<file path="src/rtl/hs32_execute.sv">
// HS32 stage-3 execute: ALU with NZCV flags, registered result slot for writeback.
// Define HS32_EX_MUL_EN to include the iterative radix-2 multiplier.
package hs32_pkg;
    typedef struct packed {
        logic       neg;
        logic       sub;
        logic       cen;
        logic [1:0] opr;
        logic       fwe;
    } hs32_aluctl;

    typedef struct packed {
        logic [31:0] d1;
        logic [31:0] d2;
        logic [3:0]  rd;
        logic        we1;
        logic        we2;
        hs32_aluctl  ctl;
    } hs32_s2pkt;

    typedef struct packed {
        logic [31:0] res;
        logic [3:0]  rd;
        logic        we1;
        logic        we2;
    } hs32_s3pkt;
endpackage

module hs32_execute
    import hs32_pkg::*;
(
    input  logic       clk,
    input  logic       reset,
    input  logic       valid_i,
    output logic       ready_o,
    input  hs32_s2pkt  data_i,
    input  logic       mul_i,
    input  logic       flush_i,
    output logic       valid_o,
    input  logic       ready_i,
    output hs32_s3pkt  data_o,
    output logic [3:0] rd3_o,
    output logic       stl3_o,
    output logic [3:0] flags_o
);
    typedef struct packed {
        logic [31:0] res;
        logic        c;
        logic        v;
    } alu_res_t;

    function automatic alu_res_t alu_eval(input hs32_s2pkt p, input logic c_flag);
        logic [31:0] b;
        logic        cin;
        logic [32:0] sum;
        alu_res_t    r;
        b   = p.ctl.neg ? ~p.d2 : p.d2;
        cin = p.ctl.cen ? c_flag : p.ctl.sub;
        sum = {1'b0, p.d1} + {1'b0, b} + {32'd0, cin};
        r.c = sum[32];
        r.v = (p.d1[31] == b[31]) & (sum[31] != p.d1[31]);
        case (p.ctl.opr)
            2'd0:    r.res = sum[31:0];
            2'd1:    r.res = p.d1 & b;
            2'd2:    r.res = p.d1 | b;
            default: r.res = p.d1 ^ b;
        endcase
        return r;
    endfunction

    // Flag word is {N,Z,C,V}; logical ops keep the previous C and V.
    function automatic logic [3:0] flags_next(input logic [3:0] f, input logic [31:0] res,
                                              input logic arith, input logic c, input logic v);
        return {res[31], res == 32'd0, arith ? c : f[1], arith ? v : f[0]};
    endfunction

    hs32_s3pkt  out_p1;
    logic       vld_p1;
    logic [3:0] flags_p1;

    logic       idle;
    logic       accept;
    logic       alu_acc;
    logic       mul_done;
    logic       mul_fwe;
    hs32_s3pkt  mul_out;
    alu_res_t   alu;

    assign alu     = alu_eval(data_i, flags_p1[1]);
    assign ready_o = idle & (~vld_p1 | ready_i);
    assign accept  = valid_i & ready_o & ~flush_i;

`ifdef HS32_EX_MUL_EN
    typedef enum logic {IDLE, MUL} state_t;

    state_t      state_p0, state_nx;
    logic [31:0] mcand_p0, mplier_p0, acc_p0;
    logic [4:0]  cnt_p0;
    logic [3:0]  mrd_p0;
    logic        mwe1_p0, mwe2_p0, mfwe_p0;
    logic [31:0] acc_step;
    logic        mul_acc;
    logic        mul_step;

    assign idle     = (state_p0 == IDLE);
    assign mul_acc  = accept & mul_i;
    assign alu_acc  = accept & ~mul_i;
    assign acc_step = mplier_p0[0] ? acc_p0 + mcand_p0 : acc_p0;
    assign mul_out  = {acc_step, mrd_p0, mwe1_p0, mwe2_p0};
    assign mul_fwe  = mfwe_p0;

    // The last step waits until the output slot is free so its result is never lost.
    always_comb begin
        state_nx = state_p0;
        mul_step = 1'b0;
        mul_done = 1'b0;
        case (state_p0)
            IDLE: if (mul_acc) state_nx = MUL;
            MUL: begin
                if (cnt_p0 != 5'd0) begin
                    mul_step = 1'b1;
                end else if (~vld_p1 | ready_i) begin
                    mul_step = 1'b1;
                    mul_done = 1'b1;
                    state_nx = IDLE;
                end
            end
            default: state_nx = IDLE;
        endcase
        if (flush_i) begin
            state_nx = IDLE;
            mul_step = 1'b0;
            mul_done = 1'b0;
        end
    end

    always_ff @(posedge clk) begin
        if (reset) state_p0 <= IDLE;
        else       state_p0 <= state_nx;
    end

    // ---- stage p0: multiplier datapath ----
    always_ff @(posedge clk) begin
        if (mul_acc) begin
            mcand_p0  <= data_i.d1;
            mplier_p0 <= data_i.d2;
            acc_p0    <= 32'd0;
            cnt_p0    <= 5'd31;
            mrd_p0    <= data_i.rd;
            mwe1_p0   <= data_i.we1;
            mwe2_p0   <= data_i.we2;
            mfwe_p0   <= data_i.ctl.fwe;
        end else if (mul_step) begin
            acc_p0    <= acc_step;
            mcand_p0  <= {mcand_p0[30:0], 1'b0};
            mplier_p0 <= {1'b0, mplier_p0[31:1]};
            cnt_p0    <= cnt_p0 - 5'd1;
        end
    end
`else
    logic unused_mul;

    assign unused_mul = mul_i;
    assign idle       = 1'b1;
    assign alu_acc    = accept;
    assign mul_done   = 1'b0;
    assign mul_fwe    = 1'b0;
    assign mul_out    = '0;
`endif

    // ---- stage p1: output slot and architectural flags ----
    always_ff @(posedge clk) begin
        if (reset) begin
            vld_p1   <= 1'b0;
            out_p1   <= '0;
            flags_p1 <= 4'd0;
        end else if (flush_i) begin
            vld_p1   <= 1'b0;
        end else if (alu_acc) begin
            vld_p1   <= 1'b1;
            out_p1   <= {alu.res, data_i.rd, data_i.we1, data_i.we2};
            if (data_i.ctl.fwe)
                flags_p1 <= flags_next(flags_p1, alu.res, data_i.ctl.opr == 2'd0, alu.c, alu.v);
        end else if (mul_done) begin
            vld_p1   <= 1'b1;
            out_p1   <= mul_out;
            if (mul_fwe)
                flags_p1 <= flags_next(flags_p1, mul_out.res, 1'b0, 1'b0, 1'b0);
        end else if (vld_p1 & ready_i) begin
            vld_p1   <= 1'b0;
        end
    end

    assign valid_o = vld_p1;
    assign data_o  = out_p1;
    assign rd3_o   = out_p1.rd;
    assign stl3_o  = vld_p1 & out_p1.we1;
    assign flags_o = flags_p1;
endmodule

</file>
<file path="config.mk">
export PLATFORM = ihp-sg13g2
export DESIGN_NAME = hs32_execute
export DESIGN_NICKNAME = d
export VERILOG_FILES = /design/src/rtl/hs32_execute.sv
export SDC_FILE = /design/constraint.sdc
export NUM_CORES = 1
export LEC_CHECK = 0
export BUFFER_PORTS_ARGS = -buffer_cell sg13g2_buf_2
export CORE_MARGIN = 18
export CORE_UTILIZATION = 40
export CTS_CLUSTER_SIZE = 8
export DETAILED_ROUTE_END_ITERATION = 16
export SYNTH_ARGS = -nofsm -noshare
export SYNTH_HDL_FRONTEND = slang
export SYNTH_SLANG_ARGS = --single-unit
</file>
<file path="constraint.sdc">
create_clock -name clk -period 3.6 [get_ports clk]
set_input_delay 0.18 -clock clk [delete_from_list [all_inputs] [get_ports clk]]
set_output_delay 0.18 -clock clk [all_outputs]
set_load 0.02 [all_outputs]
</file>
==> results of run 1 <==
==> sequential cells by signal, indices dropped and copies added (netlist names) <==
signal / flops
data_o: 34
flags_o: 4
rd3_o: 4
valid_o: 1
==> synth_stat cells, types with 5 or more instances <==
cell type | instances | share of area (%)
nand2_1 | 151 | 8.8
inv_1 | 50 | 2.2
and3_1 | 8 | 0.82
buf_1 | 99 | 5.8
or3_1 | 5 | 0.51
a21oi_1 | 135 | 9.9
a221oi_1 | 39 | 4.6
a21o_1 | 28 | 2.9
nor2_1 | 85 | 5.0
a22oi_1 | 41 | 3.6
buf_2 | 18 | 1.3
nor3_1 | 43 | 3.1
mux2_1 | 11 | 1.6
nand4_1 | 10 | 0.88
nand3_1 | 47 | 3.4
nor4_1 | 11 | 0.97
o21ai_1 | 127 | 9.3
buf_4 | 7 | 0.82
xnor2_1 | 22 | 2.6
xor2_1 | 26 | 3.0
nor2b_1 | 23 | 1.7
or2_1 | 23 | 1.7
dfrbpq_1 | 43 | 17
nand2b_1 | 43 | 3.1
and2_1 | 22 | 1.6
or4_1 | 7 | 0.82
==> final timing paths <==
| kind | start | to | slack (ps) | cells past startpoint |
|---|---|---|---|---|
| hold reg to reg | data_o[0] | data_o[0] | 300 | 2 |
| setup / recovery | flags_o[1] | flags_o[2] | 330 | 19 |
| setup reg to reg | flags_o[1] | flags_o[2] | 330 | 19 |
| hold / removal | flush_i | valid_o | 150 | 2 |
==> critical path: cells and delay by family (launching register included) <==
family	cells	cell delay [ps]
AOI/OAI and AO/OA	11	1500
and+or+nand+nor	5	900
buffers and inverters	2	330
muxes	1	190
DFF	1	200
==> per-stage QoR <==
stage	cell area, um2	utilization, %
global route	13900	45.6
CTS	13900	45.5
finish	13900	45.6
floorplan	12700	-
detailed placement	13700	44.8
global placement	13700	44.8
==> area by class of cell <==
| type | instances | area (um2) |
|---|---|---|
| fillers | 2032 | 16600 |
| multi-input cells | 923 | 8980 |
| flip-flops and latches | 43 | 2110 |
| repair buffers | 246 | 2030 |
| tie cells | 43 | 312 |
| inverters | 50 | 272 |
| clock buffers | 9 | 212 |
| clock inverters | 5 | 27.2 |
==> kinds of logic after synthesis <==
| kind of cell | after synthesis | share of synthesized area, % |
|---|---|---|
| compound gates | 371 | 30.3 |
| other cells | 1 | 0.0585 |
| mux | 13 | 2.22 |
| flops | 43 | 17.0 |
| buf+inv | 176 | 10.7 |
| simple gates | 491 | 34.2 |
| xor+xnor | 48 | 5.62 |
==> routing by layer <==
layer	global-route usage, %	up-vias	wire, um
Metal5	0	-	0
Metal4	0.0986	0	1090
Metal3	14.5	176	14400
Metal2	22.0	3725	15700
Metal1	-	4316	-
==> power groups by stage <==
stage	registers, mW	logic (mW)	clock network [mW]
floorplan	0.710	0.465	0
global placement	0.695	0.637	0
detailed placement	0.696	0.649	0
CTS	0.690	0.651	0.326
global route	0.692	0.733	0.342
finish	0.690	0.659	0.316
==> cell usage in the layout (no fill, tap or decap), types with 7 or more instances in the layout <==
| cell | netlist | final |
|---|---|---|
| a22oi_1 | 41 | 41 |
| o21ai_1 | 127 | 127 |
| a21oi_1 | 135 | 135 |
| inv_1 | 50 | 55 |
| buf_1 | 99 | 111 |
| nor3_1 | 43 | 43 |
| nand2_1 | 151 | 151 |
| mux2_1 | 11 | 10 |
| buf_8 | 1 | 9 |
| and2_1 | 22 | 22 |
| or2_1 | 23 | 23 |
| nor2_1 | 85 | 85 |
| a221oi_1 | 39 | 39 |
| nand4_1 | 10 | 10 |
| or4_1 | 7 | 7 |
| nand3_1 | 47 | 47 |
| nor4_1 | 11 | 10 |
| and3_1 | 8 | 8 |
| buf_2 | 18 | 135 |
| xnor2_1 | 22 | 22 |
| nand2b_1 | 43 | 43 |
| xor2_1 | 26 | 26 |
| nor2b_1 | 23 | 23 |
| dfrbpq_1 | 43 | 43 |
| tiehi | 1 | 43 |
| a21o_1 | 28 | 28 |
==> timing repair <==
action                                  in CTS  in global routing
hold endpoints to repair                     0                  0
gates resized for setup                      0                  2
endpoints found under the setup margin       0                  3
setup buffers                                0                  2
==> results.toml, run 1 <==
[status]
status = "finished clean"

[global_routing]
grt_max_degree = 9
grt_use_total_pct = 8.95
overflow = 0
grt_pass1_wl_mm = 48.7
antenna_found_initial = 0
grt_pass1_vias = 7761

[finish]
n_antenna_cell = 0
final_nets = 1398
syn_to_final_growth_pct = 12.4
layout-drive-gt1-share_pct = 11.7
final_cells = 1319

[setup_path]
required_ps = 3650
cp-start-kind = "flop"
criticalPathCategory = "flop to flop"
endpoint_kind = "flop"
slowest_delay_ps = 240
critical_path.max_fanout = 7
crit_chain = "mux2_2 -> o21ai_1 -> a21oi_1 -> nand4_1 -> a22oi_1 -> buf_1 -> buf_1 -> o21ai_1 -> and2_1 -> a221oi_1 -> o21ai_1 -> a21oi_1 -> o21ai_1 -> a221oi_1 -> a21oi_1 -> or4_1 -> or4_1 -> or4_1 -> o21ai_1"
cp_slowest_cell = "a221oi_1"
cpMostUsedCell = "o21ai_1"
crit_arrival_ps = 3320

[route]
routed_wirelength_mm = 31.2
drt-pass1-iter-count = 4
vias = 8217
ant_nets = 0
drc = 0
via_per_inst = 6.23
routedWlPerCell_um = 23.6
drt_iter0_drc = 484

[floorplan]
die_area_um2 = 45000
die_w_um = 212
die_h_um = 212
core-area_um2 = 30500
start_util_pct = 40.6
nWellTaps = 0
row_count = 46
ios = 131

[synthesis]
postSynthCellCount = 1143
syn-cell-area_um2 = 12400
synth_cell_type_count = 36
synth.avg_cell_area_um2 = 10.9
synth_warnings = 1
synthFlopType = "dfrbpq_1"
ys_seq_elements = 43
yosysSeqAreaShare_pct = 17.0

[power]
ir_drop_mv = 2.98
clkPwrFrac_pct = 19.0
internal_power_mw = 1.12
pwr-share-comb_pct = 39.6
netSwitchingPower_mw = 0.543
leakagePower_nw = 1070
power_density_nw_per_um2 = 119
power.total_mw = 1.66
power_frac_seq_pct = 41.5
swShare_pct = 32.6

[hold_path]
hp-class = "input pin to flop"

[sta]
rsz0062_at_grt = "no"
skew_ps = 4.02
fmax_ghz = 0.306
drv_fanout = 0
setup_tns_ps = 0
slew_viol_final = 0
tightest_slew_ps = 522
fin_ws_ps = 327
finalSetupViolCount = 0
fin_crit_ps = 3270
relSlewSlack_pct = 79.2
holdWs_ps = 146
finalHoldViolations = 0
finalCritPeriodShare_pct = 90.9

[cts]
cts.clk_slew.worst_paths_ps = 30
cts_hold_buf = 0
clk_latency_ps = 180
htreeDepth = 3
cts.path.max_buffers = 2
cts_tree = "built"
numCtsBuffers = 9
clock_sinks = 43
cts-root-buf = "buf_8"

[placed_design]
place_ws_ps = 147
gp_congestion = 0.491
port_buffers = 129
place_hpwl_mm = 25.8
dp_cells = 1303

[job]
cap_violations = 0
No activity file was read; power rests on OpenSTA's default activity.
==> run 2: changes to the inputs <==
--- a/config.mk
+++ b/config.mk
@@ -10,6 +10,7 @@
 export CORE_UTILIZATION = 40
 export CTS_CLUSTER_SIZE = 8
 export DETAILED_ROUTE_END_ITERATION = 16
+export REMOVE_ABC_BUFFERS = 1
 export SYNTH_ARGS = -nofsm -noshare
 export SYNTH_HDL_FRONTEND = slang
 export SYNTH_SLANG_ARGS = --single-unit
==> results.toml, run 2 (synthesized netlist as in run 1, its figures left out) <==
[status]
status = "finished clean"

[global_routing]
grtUsagemetal4_pct = 0.0887
grt_pass1_wl_mm = 50.0
metal3_usage_pct = 15.1
grt_max_degree = 9
grt_pass1_vias = 7970
grtUsagemetal2_pct = 22.5
grt_use_total_pct = 9.22
overflow = 0
antenna_found_initial = 0
top_usage_layer = "Metal2"

[finish]
mostFrequentLayoutCell = "nand2_1"
multi_input_area_um2 = 8970
final_nets = 1409
layout-drive-gt1-share_pct = 11.7
final_cell_mix = "nand2_1, a21oi_1, buf_2"
final_cells = 1330
largest_reg_flops = 34
fill_cells = 2072
seq_area_um2 = 2110
syn_to_final_growth_pct = 13.5
postLayoutCellArea_um2 = 14100
n_antenna_cell = 0

[route]
vias = 8249
drc = 0
drt_iter0_drc = 503
routed_wirelength_mm = 31.7
via_per_inst = 6.20
ant_nets = 0
metal3_length_mm = 14.3
routedWlPerCell_um = 23.8
drt-pass1-iter-count = 4
dr_wl_metal4_um = 929
wl_metal2_mm = 16.5

[floorplan]
die_area_um2 = 45000
start_util_pct = 40.6
core-area_um2 = 30500
nWellTaps = 0
die_w_um = 212
ios = 131
die_h_um = 212
row_count = 46

[hold_path]
hp-class = "input pin to flop"

[power]
leakagePower_nw = 1060
power_density_nw_per_um2 = 120
ir_drop_mv = 3.22

[setup_path]
cp-start-kind = "input pin"
criticalPathCategory = "input pin to flop"
required_ps = 3650
crit_arrival_ps = 3410
critical_path.max_fanout = 7
endpoint_kind = "flop"

[cts]
cts.path.max_buffers = 2
cts_resized = 0
htreeDepth = 3
cts.clk_slew.worst_paths_ps = 30
cts_hold_buf = 0
clock_sinks = 43
cts_tree = "built"
cts-root-buf = "buf_8"
clk_latency_ps = 180
numCtsBuffers = 9

[sta]
skew_ps = 2.35
finalHoldViolations = 0
relSlewSlack_pct = 87.2
fmax_ghz = 0.298
finalSetupViolCount = 0
rsz0062_at_grt = "no"
finalCritPeriodShare_pct = 93.3
tightest_slew_ps = 320
setup_tns_ps = 0
slew_viol_final = 0
drv_fanout = 0
fin_crit_ps = 3360

[placed_design]
placed_area_um2 = 13800
gp_congestion = 0.532
port_buffers = 129
dp_cells = 1315
place_hpwl_mm = 26.3

[job]
cap_violations = 0
[run 2: changes by cell type in the layout (fill, tap and decap cells not counted), sizes merged]
cell  delta
buf     +11
[run 2: power breakdown]
| part | internal (mW) | switching [mW] | total, mW |
|---|---|---|---|
| registers | 0.681 | 0.0101 | 0.692 |
| clock network | 0.188 | 0.136 | 0.325 |
| logic | 0.258 | 0.408 | 0.666 |
[run 2: final timing paths]
| kind | from | to | slack, ps | depth (start not counted) |
|---|---|---|---|---|
| worst max register to register | flags_o[1] | flags_o[2] | 320 | 19 |
| worst min-delay path | reset | data_o[10] | 140 | 2 |
| worst max-delay path | data_i[5] | flags_o[2] | 240 | 22 |
| worst min register to register | data_o[7] | data_o[7] | 300 | 2 |
[run 2: repair_timing]
action | 4_1_cts | 5_1_grt
endpoints found under the setup margin | 0 | 3
setup buffers | 0 | 1
endpoints found under the hold margin | 0 | 0
[run 2: final cells by class]
type,instances,share of cell area (%)
multi-input cells,923,63.7
inverters,50,1.93
tie cells,43,2.22
clock buffers,9,1.51
clock inverters,5,0.193
flip-flops and latches,43,15.0
repair buffers,257,15.5
[run 2: routing by layer]
layer,share of wire (%),vias to the layer above
Metal4,2.9,2
Metal5,0.044,-
Metal2,52,3723
Metal1,-,4338
Metal3,45,186
[run 2: per-stage QoR]
step	util, %	power (mW)	hold slack (ps)	worst slack (ps)
after floorplan	-	1.10	233	187
after global placement	45.3	1.34	289	184
after detailed placement	45.3	1.36	291	60.9
after CTS	46.1	1.69	120	223
after global routing	46.1	1.79	121	4.98
final	46.1	1.68	138	242
[run 2: worst max-delay path: stages]
cell      delay, ps
buf_2           100
buf_8           100
buf_2           140
xnor2_1         260
nand2b_1        130
nand2_1          60
a221oi_1         40
a21o_1          140
a221oi_1        240
buf_1           210
a21oi_2         130
o21ai_1         130
a221oi_1        100
buf_1           150
a221oi_1        190
nor4_2          110
a21o_1          130
a221oi_1        270
and4_1          240
nor4_2           50
or4_1           210
o21ai_1          90
==> run 3: changes to the inputs <==
--- a/config.mk
+++ b/config.mk
@@ -10,6 +10,7 @@
 export CORE_UTILIZATION = 40
 export CTS_CLUSTER_SIZE = 8
 export DETAILED_ROUTE_END_ITERATION = 16
+export RECOVER_POWER = 25
 export REMOVE_ABC_BUFFERS = 1
 export SYNTH_ARGS = -nofsm -noshare
 export SYNTH_HDL_FRONTEND = slang
==> results.toml, run 3 (synthesized netlist as in run 1, its figures left out) <==
[setup_path]
critical-path-top-delay-family = "compound AO/OA/AOI/OAI gates"
cp_slowest_cell = "a221oi_1"
endpoint_kind = "flop"
critical_path_buf_inv_count = 5
slowest_delay_ps = 270
crit_arrival_ps = 3410
required_ps = 3650
criticalPathCategory = "input pin to flop"
crit_chain = "buf_2 -> buf_8 -> buf_2 -> xnor2_1 -> nand2b_1 -> nand2_1 -> a221oi_1 -> a21o_1 -> a221oi_1 -> buf_1 -> a21oi_2 -> o21ai_1 -> a221oi_1 -> buf_1 -> a221oi_1 -> nor4_2 -> a21o_1 -> a221oi_1 -> and4_1 -> nor4_2 -> or4_1 -> o21ai_1"
critical_path.max_fanout = 7
cp-start-kind = "input pin"
cpMostUsedCell = "a221oi_1"

[sta]
rsz0062_at_grt = "no"
finalCritPeriodShare_pct = 93.4
finalSetupViolCount = 0
finalHoldViolations = 0
tightest_slew_ps = 319
setup_tns_ps = 0
fin_crit_ps = 3360
drv_fanout = 0
slew_viol_final = 0
fmax_ghz = 0.297
skew_ps = 2.37
relSlewSlack_pct = 87.3
holdWs_ps = 139

[placed_design]
port_buffers = 129
placed_area_um2 = 13800
place_hpwl_mm = 26.3
gp_congestion = 0.532

[floorplan]
nWellTaps = 0
start_util_pct = 40.6
ios = 131
core-area_um2 = 30500
die_h_um = 212
row_count = 46
die_area_um2 = 45000
die_w_um = 212

[route]
metal3_length_mm = 14.2
wl_metal2_mm = 16.3
drt_iter0_drc = 526
drc = 0
drt-pass1-iter-count = 4
routed_wirelength_mm = 31.6
via_per_inst = 6.17
ant_nets = 0
vias = 8212
routedWlPerCell_um = 23.8
dr_wl_metal4_mm = 1.03

[global_routing]
antenna_found_initial = 0
grt_use_total_pct = 9.22
overflow = 0
grt_max_degree = 9
grt_pass1_wl_mm = 50.0
grt_pass1_vias = 7970

[power]
clkPwrFrac_pct = 19.4
netSwitchingPower_mw = 0.554
power.total_mw = 1.68
pwr-share-comb_pct = 39.5
leakagePower_nw = 1060
swShare_pct = 33.0
power_frac_seq_pct = 41.2
ir_drop_mv = 3.22
power_density_nw_per_um2 = 120
internal_power_mw = 1.12

[cts]
cts.clk_slew.worst_paths_ps = 30
cts.path.max_buffers = 2
htreeDepth = 3
numCtsBuffers = 9
cts_hold_buf = 0
cts-root-buf = "buf_8"
cts_tree = "built"
clock_sinks = 43
clk_latency_ps = 180

[hold_path]
hp-class = "input pin to flop"

[finish]
mostFrequentLayoutCell = "nand2_1"
largest_reg_flops = 34
n_antenna_cell = 0
postLayoutCellArea_um2 = 14000
layout-drive-gt1-share_pct = 10.0
syn_to_final_growth_pct = 13.1
final_nets = 1409
final_cell_mix = "nand2_1, buf_1, a21oi_1"

[job]
cap_violations = 0

[status]
status = "finished clean"
[run 3: final cells by class]
| cell class | instances | area (um2) |
|---|---|---|
| inverter | 50 | 272 |
| clock inverter | 5 | 27.2 |
| clock buffer | 9 | 212 |
| sequential | 43 | 2110 |
| timing repair buffer | 257 | 2140 |
| tie | 43 | 312 |
| fill | 2074 | 16500 |
| multi-input combinational | 923 | 8970 |
[run 3: power groups by stage]
stage / logic [mW] / registers [mW] / clock network [mW]
4_1_cts: 0.660 / 0.692 / 0.338
3_3_place_gp: 0.645 / 0.698 / 0
3_5_place_dp: 0.658 / 0.698 / 0
5_1_grt: 0.737 / 0.693 / 0.357
6_report: 0.663 / 0.691 / 0.325
2_1_floorplan: 0.384 / 0.711 / 0
[run 3: through the flow]
stage	setup slack, ps	util, %	cells
2_1_floorplan	187	-	1059
3_3_place_gp	184	45.3	1315
3_5_place_dp	60.9	45.3	1315
4_1_cts	223	46.1	1329
5_1_grt	4.98	46.0	1330
6_report	238	46.0	1330
[run 3: layer usage]
metal | GRT usage, % | share of wire, % | vias to the layer above
Metal1 | - | - | 4338
Metal2 | 22.5 | 52 | 3672
Metal3 | 15.1 | 45 | 200
Metal4 | 0.0887 | 3.3 | 2
Metal5 | 0 | 0.044 | -
[run 3: path summary, 6_finish.rpt]
kind	from	endpoint	slack, ps	cells after the start
max	data_i[5]	flags_o[2]	240	22
min	flush_i	valid_o	140	2
max reg2reg	flags_o[1]	flags_o[2]	310	19
min reg2reg	data_o[7]	data_o[7]	290	2
[run 3: repair_timing]
item / CTS / global route
gates resized for setup: 0 / 0
setup endpoints to repair: 0 / 3
setup buffers: 0 / 1
endpoints found under the hold margin: 0 / 0
